### config.mk
export PLATFORM = ihp-sg13g2
export DESIGN_NAME = st_frame_sched
export DESIGN_NICKNAME = d
export VERILOG_FILES = /design/src/rtl/st_bus_pkg.sv /design/src/rtl/st_sync_edge.sv /design/src/rtl/st_frame_sched.sv
export SDC_FILE = /design/constraint.sdc
export NUM_CORES = 1
export LEC_CHECK = 0
export ABC_AREA = 1
export BUFFER_PORTS_ARGS = -buffer_cell sg13g2_buf_1
export CAP_MARGIN = 20
export CORE_ASPECT_RATIO = 1.2
export CORE_MARGIN = 20
export CORE_UTILIZATION = 55
export DETAILED_ROUTE_END_ITERATION = 8
export GPL_TIMING_DRIVEN = 0
export PLACE_DENSITY = 0.82
export SYNTH_ARGS = -nofsm -noshare
export SYNTH_HDL_FRONTEND = slang
export SYNTH_HIERARCHICAL = 1
export SYNTH_SLANG_ARGS = --single-unit
### constraint.sdc
create_clock -name clk50 -period 1.9 [get_ports clk50]
set_clock_uncertainty 0.2 [all_clocks]
set_input_delay 0.38 -clock clk50 [delete_from_list [all_inputs] [get_ports clk50]]
set_output_delay 0.38 -clock clk50 [all_outputs]
set_load 0.005 [all_outputs]
### src/rtl/st_bus_pkg.sv
// Shared types and sizing helpers for the ST-bus frame scheduler.
// Frame geometry is derived from channel and bit counts, which must be powers of two.
package st_bus_pkg;

  typedef enum logic [1:0] {
    SEARCH = 2'd0,
    CHECK  = 2'd1,
    LOCK   = 2'd2
  } state_t;

  // good/bad frame counters and the CPU-visible slip counter
  localparam int CNT_W  = 3;
  localparam int SLIP_W = 8;

  // Half-bit positions per frame: each bit spans two c4 periods.
  function automatic int frame_len(input int channels, input int bits_per_ch);
    return 2 * channels * bits_per_ch;
  endfunction

  function automatic int idx_w(input int n);
    return (n > 1) ? $clog2(n) : 1;
  endfunction

  localparam int DEF_CH_W  = idx_w(32);
  localparam int DEF_BIT_W = idx_w(8);
  localparam int DEF_HB_W  = idx_w(frame_len(32, 8));

endpackage

### src/rtl/st_sync_edge.sv
// Multi-flop synchronizer for an asynchronous input with a falling-edge tick.
// The tick is combinational from the last two flops and lands SYNC+1 cycles after the pin.
module st_sync_edge #(
  parameter int   STAGES  = 2,
  parameter logic RST_VAL = 1'b0
) (
  input  logic clk,
  input  logic rst_n,
  input  logic d,
  output logic level,
  output logic fall
);

  logic [STAGES-1:0] sync;
  logic              last;

  always_ff @(posedge clk or negedge rst_n) begin
    if (!rst_n) begin
      sync <= {STAGES{RST_VAL}};
      last <= RST_VAL;
    end else begin
      sync[0] <= d;
      for (int i = 1; i < STAGES; i++) sync[i] <= sync[i-1];
      last <= sync[STAGES-1];
    end
  end

  assign level = sync[STAGES-1];
  assign fall  = last & ~sync[STAGES-1];

endmodule

### src/rtl/st_frame_sched.sv
// ST-bus TDM frame scheduler: recovers frame/bit timing from c4/f0, qualifies lock,
// and issues per-bit strobes with channel/bit indices plus a per-frame CPU interrupt.
module st_frame_sched
  import st_bus_pkg::*;
#(
  parameter int CHANNELS    = 32,
  parameter int BITS_PER_CH = 8,
  parameter int LOCK_FRAMES = 2,
  parameter int LOSS_FRAMES = 2,
  parameter int SYNC_STAGES = 2
) (
  input  logic                         clk50,
  input  logic                         reset_n,
  input  logic                         c4,
  input  logic                         f0,
  input  logic [CHANNELS-1:0]          ch_mask,
  input  logic                         int_ack,
  output logic                         locked,
  output logic                         frame_start,
  output logic                         bit_strobe,
  output logic [idx_w(CHANNELS)-1:0]   ch_idx,
  output logic [idx_w(BITS_PER_CH)-1:0] bit_idx,
  output logic                         ch_active,
  output logic                         cpu_int,
  output logic [SLIP_W-1:0]            slip_cnt
);

  localparam int FL    = frame_len(CHANNELS, BITS_PER_CH);
  localparam int HB_W  = idx_w(FL);
  localparam int CH_W  = idx_w(CHANNELS);
  localparam int BIT_W = idx_w(BITS_PER_CH);

  localparam logic [HB_W-1:0]  HB_LAST = HB_W'(FL - 1);
  localparam logic [CNT_W-1:0] LOCK_N  = CNT_W'(LOCK_FRAMES);
  localparam logic [CNT_W-1:0] LOSS_N  = CNT_W'(LOSS_FRAMES);

  function automatic logic [SLIP_W-1:0] sat_inc(input logic [SLIP_W-1:0] v);
    return (v == {SLIP_W{1'b1}}) ? v : v + 1'b1;
  endfunction

  // c4 idles low through reset so a high pin after release never fakes a tick;
  // f0 idles high (inactive).
  logic c4_fall, c4_level_unused;
  logic f0_level, f0_fall_unused;

  st_sync_edge #(.STAGES(SYNC_STAGES), .RST_VAL(1'b0)) u_sync_c4 (
    .clk   (clk50),
    .rst_n (reset_n),
    .d     (c4),
    .level (c4_level_unused),
    .fall  (c4_fall)
  );

  st_sync_edge #(.STAGES(SYNC_STAGES), .RST_VAL(1'b1)) u_sync_f0 (
    .clk   (clk50),
    .rst_n (reset_n),
    .d     (f0),
    .level (f0_level),
    .fall  (f0_fall_unused)
  );

  state_t            state, state_nx;
  logic [HB_W-1:0]   hb, hb_nx;
  logic [CNT_W-1:0]  good, good_nx, bad, bad_nx;
  logic [SLIP_W-1:0] slip_nx;
  logic              mark, at_exp, in_lock;
  logic [CNT_W-1:0]  good_inc, bad_inc;

  assign mark     = ~f0_level;
  assign at_exp   = (hb == HB_LAST);
  assign in_lock  = (state == LOCK);
  assign good_inc = good + 1'b1;
  assign bad_inc  = bad + 1'b1;

  // Control registers: FSM, half-bit position, good/bad qualifiers, slip count.
  always_ff @(posedge clk50 or negedge reset_n) begin
    if (!reset_n) begin
      state    <= SEARCH;
      hb       <= '0;
      good     <= '0;
      bad      <= '0;
      slip_cnt <= '0;
    end else begin
      state    <= state_nx;
      hb       <= hb_nx;
      good     <= good_nx;
      bad      <= bad_nx;
      slip_cnt <= slip_nx;
    end
  end

  always_comb begin
    state_nx = state;
    hb_nx    = hb;
    good_nx  = good;
    bad_nx   = bad;
    slip_nx  = slip_cnt;
    if (c4_fall) begin
      // Any mark realigns; otherwise free-run with wrap at the frame end.
      hb_nx = (mark || at_exp) ? '0 : hb + 1'b1;
      case (state)
        SEARCH: begin
          if (mark) begin
            state_nx = CHECK;
            good_nx  = '0;
          end
        end
        CHECK: begin
          if (mark && at_exp) begin
            good_nx = good_inc;
            if (good_inc >= LOCK_N) begin
              state_nx = LOCK;
              bad_nx   = '0;
            end
          end else if (mark || at_exp) begin
            state_nx = SEARCH;
          end
        end
        LOCK: begin
          if (mark && at_exp) begin
            bad_nx = '0;
          end else if (mark || at_exp) begin
            bad_nx  = bad_inc;
            slip_nx = sat_inc(slip_cnt);
            if (bad_inc >= LOSS_N) state_nx = SEARCH;
          end
        end
        default: state_nx = SEARCH;
      endcase
    end
  end

  logic strobe_nx, fs_nx;
  assign strobe_nx = c4_fall & in_lock & hb_nx[0];
  assign fs_nx     = c4_fall & in_lock & (hb_nx == '0);

  // Registered strobes; indices follow the strobe and hold between strobes.
  always_ff @(posedge clk50 or negedge reset_n) begin
    if (!reset_n) begin
      bit_strobe  <= 1'b0;
      frame_start <= 1'b0;
      ch_idx      <= '0;
      bit_idx     <= '0;
      cpu_int     <= 1'b0;
    end else begin
      bit_strobe  <= strobe_nx;
      frame_start <= fs_nx;
      if (strobe_nx) begin
        ch_idx  <= hb_nx[HB_W-1:BIT_W+1];
        bit_idx <= hb_nx[BIT_W:1];
      end
      if (frame_start)  cpu_int <= 1'b1;
      else if (int_ack) cpu_int <= 1'b0;
    end
  end

  assign locked    = in_lock;
  assign ch_active = in_lock & ch_mask[ch_idx];

endmodule

======== Word level (Yosys, flattened, before mapping) ========
Index checks and enable logic that the tools add are counted.
storage, ports and cells
  bits in registers ....................... 41
  output and inout port bits .............. 21
  word-level logic and storage cells ...... 75
cells by class
  $add $sub $neg .......................... 4
  magnitude comparators ................... 3
  eq/ne operators ......................... 13
  muxes and demuxes ....................... 22
  bitwise gates (word level) .............. 9
  reduce and logical (&&, ||, !) cells .... 11
operators by type and width
  operator             count
  $mux 3               6
  $mux 9               2
  $mux 2               7
  $pmux 3 s2           2
  $reduce_and 5->1     2
  $add 9x1->9 const B  1
  $eq 9x9->1 const B   1
  $logic_not 9->1      1
  $add 8x1->8 const B  1
  $eq 8x8->1 const B   1
  $ne 2x2->1 const B   4
  $reduce_and 7->1     1
  $add 3x1->3 const B  2
  $ge 3x2->1 const B   2
  $lt 5x6->1 const B   1
  $ne 3x3->1 const B   2
  $pmux 2 s3           1
  $reduce_bool 2->1    3
  $and 1x1->1          5
  $bmux 1 s5           1
  $ne 2x1->1 const B   2
  $not 1->1            4
  $reduce_and 4->1     1
  $mux 1               3
  other kinds (6)      6

======== Longest topological paths before layout ========
  depth after elaboration ................. 6
  gate-level depth with buffers ........... 11

======== Cells and area by module ========
Netlist, hierarchy kept.
by module, submodules not included
  module                     instances  cells each  area an instance (um2)  sequential area each (um2)
  st_frame_sched             1          278         3873.7                  1763.6
  st_sync_edge at u_sync_f0  1          6           174.2                   147.0
  st_sync_edge at u_sync_c4  1          5           165.1                   147.0

======== Worst setup path before layout ========
Ideal clock, no wire load.
  kind .................................... reg-to-output
  start point ............................. register ch_idx[2]
  end point ............................... output port ch_active
  arrival ................................. 861 ps
  required time ........................... 1320 ps
  slack ................................... 459 ps
  cell stages (with the launch flop) ...... 10
  path buffers ............................ 2
  cell sequence ........................... dfrbpq_1 > buf_2 > buf_1 > nor2_1 > nand3b_1 > nand3_1 > nand3_1 > nand3_1 > nand2_1 > nor2_1
between the ends
  longest elaborated chain between the ends .. 3
RTL lines
  element                       line                   RTL
  start, declared               st_frame_sched.sv:21   output logic [idx_w(CHANNELS)-1:0] ch_idx,
  start signal, assigned        st_frame_sched.sv:149  ch_idx <= hb_nx[HB_W-1:BIT_W+1];
  $bmux 1 s5                    st_frame_sched.sv:158  assign ch_active = in_lock & ch_mask[ch_idx];
  $mux 1 (not written as such)  st_frame_sched.sv:158
  $and 1x1->1                   st_frame_sched.sv:158
  end, declared                 st_frame_sched.sv:23   output logic ch_active,
Every way passes these cells. The select of a mux whose other input is x is not followed.

======== Worst setup path after layout ========
Ends and elaborated chain as after synthesis.

==> flow_metrics.env <==
export IMPL_port_buffers=57
export IMPL_grt_overflow_total=0
export IMPL_cts_sinks=41
export IMPL_layout_drive_gt1_share_pct=12.0
export IMPL_path_max_fanout=8
export IMPL_path_clk_slew_ns=0.04
export IMPL_core_mm2=0.00714
export IMPL_p_leak_nw=155
export IMPL_worst_pin_slew_ns=0.263
export IMPL_vias=2046
export IMPL_initial_utilization_pct=58.2
export IMPL_crit_required_ns=1.32
export IMPL_die_h_um=135
export IMPL_fin_crit_sh_pct=94.9
export IMPL_hold_violations=1
export IMPL_die_w_um=119
export IMPL_die_area_mm2=0.0161
export IMPL_end_kind="primary output"
export IMPL_drv_fanout=0
export IMPL_diodes=0
export IMPL_ant_nets=0
export IMPL_syn_nets=324
export IMPL_insertion_delay_ns=0.22
export IMPL_placed_cell_area_mm2=0.00466
export IMPL_fp_row_count=24
export IMPL_hold_ws_ns=-0.00142
export IMPL_grtUsageTotal_pct=7.16
export IMPL_dr_first_iter_drc_count=119
export IMPL_fin_nets=407
export IMPL_maxCapViolations=0
export IMPL_drc=0
export IMPL_layout_common_cells="buf_1 (68), nand2_1 (59), dfrbpq_1 (40)"
export IMPL_cts_buffers=9
export IMPL_grt_pass1_wl_um=12800
export IMPL_worstRegToRegCells=10
export IMPL_design_area_mm2=0.00503
export IMPL_grt_max_degree=9
export IMPL_syn_area_mm2=0.00415
export IMPL_cp_data_arrival_time_ns=1.22
export IMPL_wire_per_inst_um=21.3
export IMPL_critPathLaunchType="flop"
export IMPL_rsz0062_at_grt="true"
export IMPL_slew_violations=0
export IMPL_status="finished with violations"
export IMPL_finalSetupViolCount=0
export IMPL_path_class="flop to primary output"
export IMPL_ir_drop_mv=6.17
export IMPL_fillers=362
export IMPL_clock_tree_buffer_depth=2
export IMPL_firstDrtPassIters=4
export IMPL_grt_pass1_vias=2023
export IMPL_route_final_wire_length_um=7990
export IMPL_fin_ws_ns=0.0964
export IMPL_nWellTaps=0
export IMPL_routed_via_density=5.46
export IMPL_layout_commonest_cell="buf_1"
export IMPL_layout_min_cycle_time_ns=1.80
export IMPL_cts_tree="done"
export IMPL_io_pins=58
export IMPL_whs_path_depth=0
export IMPL_relSlewSlack_pct=89.5
export IMPL_syn_mean_instance_area_um2=14.5
export IMPL_globalplace_congestion=0.522
export IMPL_yosysWarnings=5
export IMPL_antenna_found_initial=0
export IMPL_htree_levels=3
export IMPL_p_per_area_mw_per_mm2=359
export IMPL_cts_root_buf="buf_4"
export IMPL_synth_cells=287
export IMPL_syn2layout_area_growth_pct=21.2
export IMPL_hp_class="flop to flop"
export IMPL_hpwlAfterDp_um=6240
export IMPL_violations="hold timing"
export IMPL_pre_cts_slack_ns=0.0421
export IMPL_clock_fmax_mhz=554
export IMPL_setup_tns_ns=0
==> final timing paths <==
path / startpoint / to / slack [ns]
min in group asynchronous: reset_n / good[2]$_DFFE_PN0P_ / 0.29
worst min register to register: u_sync_c4/sync[0]$_DFF_PN0_ / u_sync_c4/sync[1]$_DFF_PN0_ / -0.001
max in group asynchronous: reset_n / ch_idx[0]$_DFFE_PN0P_ / 0.66
worst max-delay path: ch_idx[2]$_DFFE_PN0P_ / ch_active / 0.1
worst max register to register: hb[5]$_DFF_PN0_ / slip_cnt[3]$_DFFE_PN0P_ / 0.25
worst min-delay path: u_sync_c4/sync[0]$_DFF_PN0_ / u_sync_c4/sync[1]$_DFF_PN0_ / -0.001
==> critical path, cell delays in order, from the launching register on <==
cell and delay (ns):
dfrbpq_2 0.20, buf_8 0.08, buf_16 0.07, buf_16 0.07
buf_16 0.07, nand2b_1 0.04, nand3b_1 0.08, nand3_1 0.05
nand3_1 0.07, nand3_1 0.05, nand2_1 0.06, nor2_2 0.07
buf_2 0.08
==> timing repair <==
action | in CTS | in global routing
setup buffers | 0 | 3
gates resized for setup | 9 | 17
setup endpoints to repair | 1 | 1
hold buffers | 1 | 0
pin swaps | 0 | 8
hold endpoints to repair | 1 | 0
==> report_power, final <==
group	internal, mW	switching, mW
combinational	0.0810	0.101
sequential	1.23	0.0258
clock	0.185	0.190
==> state kept, by name, summed over array words and instances, names as in the netlist <==
name            flops
state               2
u_sync_c4/sync      2
ch_idx              5
u_sync_f0/sync      2
hb                  9
bit_strobe          1
cpu_int             1
good                3
bit_idx             3
frame_start         1
bad                 3
slip_cnt            8
u_sync_c4/last      1
==> per-layer routing <==
layer	wire length (um)	GRT usage, %
Metal5	0	0
Metal4	140	0
Metal3	3210	9.47
Metal2	4640	20.8
==> cell type report <==
cell class,count,area (um^2),share of cell area [%]
Clock buffer,9,131,2.60
Timing Repair Buffer,74,648,12.9
Clock inverter,7,38.1,0.757
Inverter,26,152,3.03
Buffer,4,107,2.13
Sequential cell,41,2010,39.9
Multi-Input combinational cell,214,1950,38.7
==> metrics by stage <==
stage / power [mW] / utilization [%] / instances
floorplan: 1.39 / - / 287
global placement: 1.44 / 63.9 / 344
detailed placement: 1.44 / 65.3 / 357
CTS: 1.82 / 68.3 / 374
global route: 1.87 / 70.5 / 375
finish: 1.81 / 70.5 / 375
Note: power is estimated with default switching activity, not from simulation.
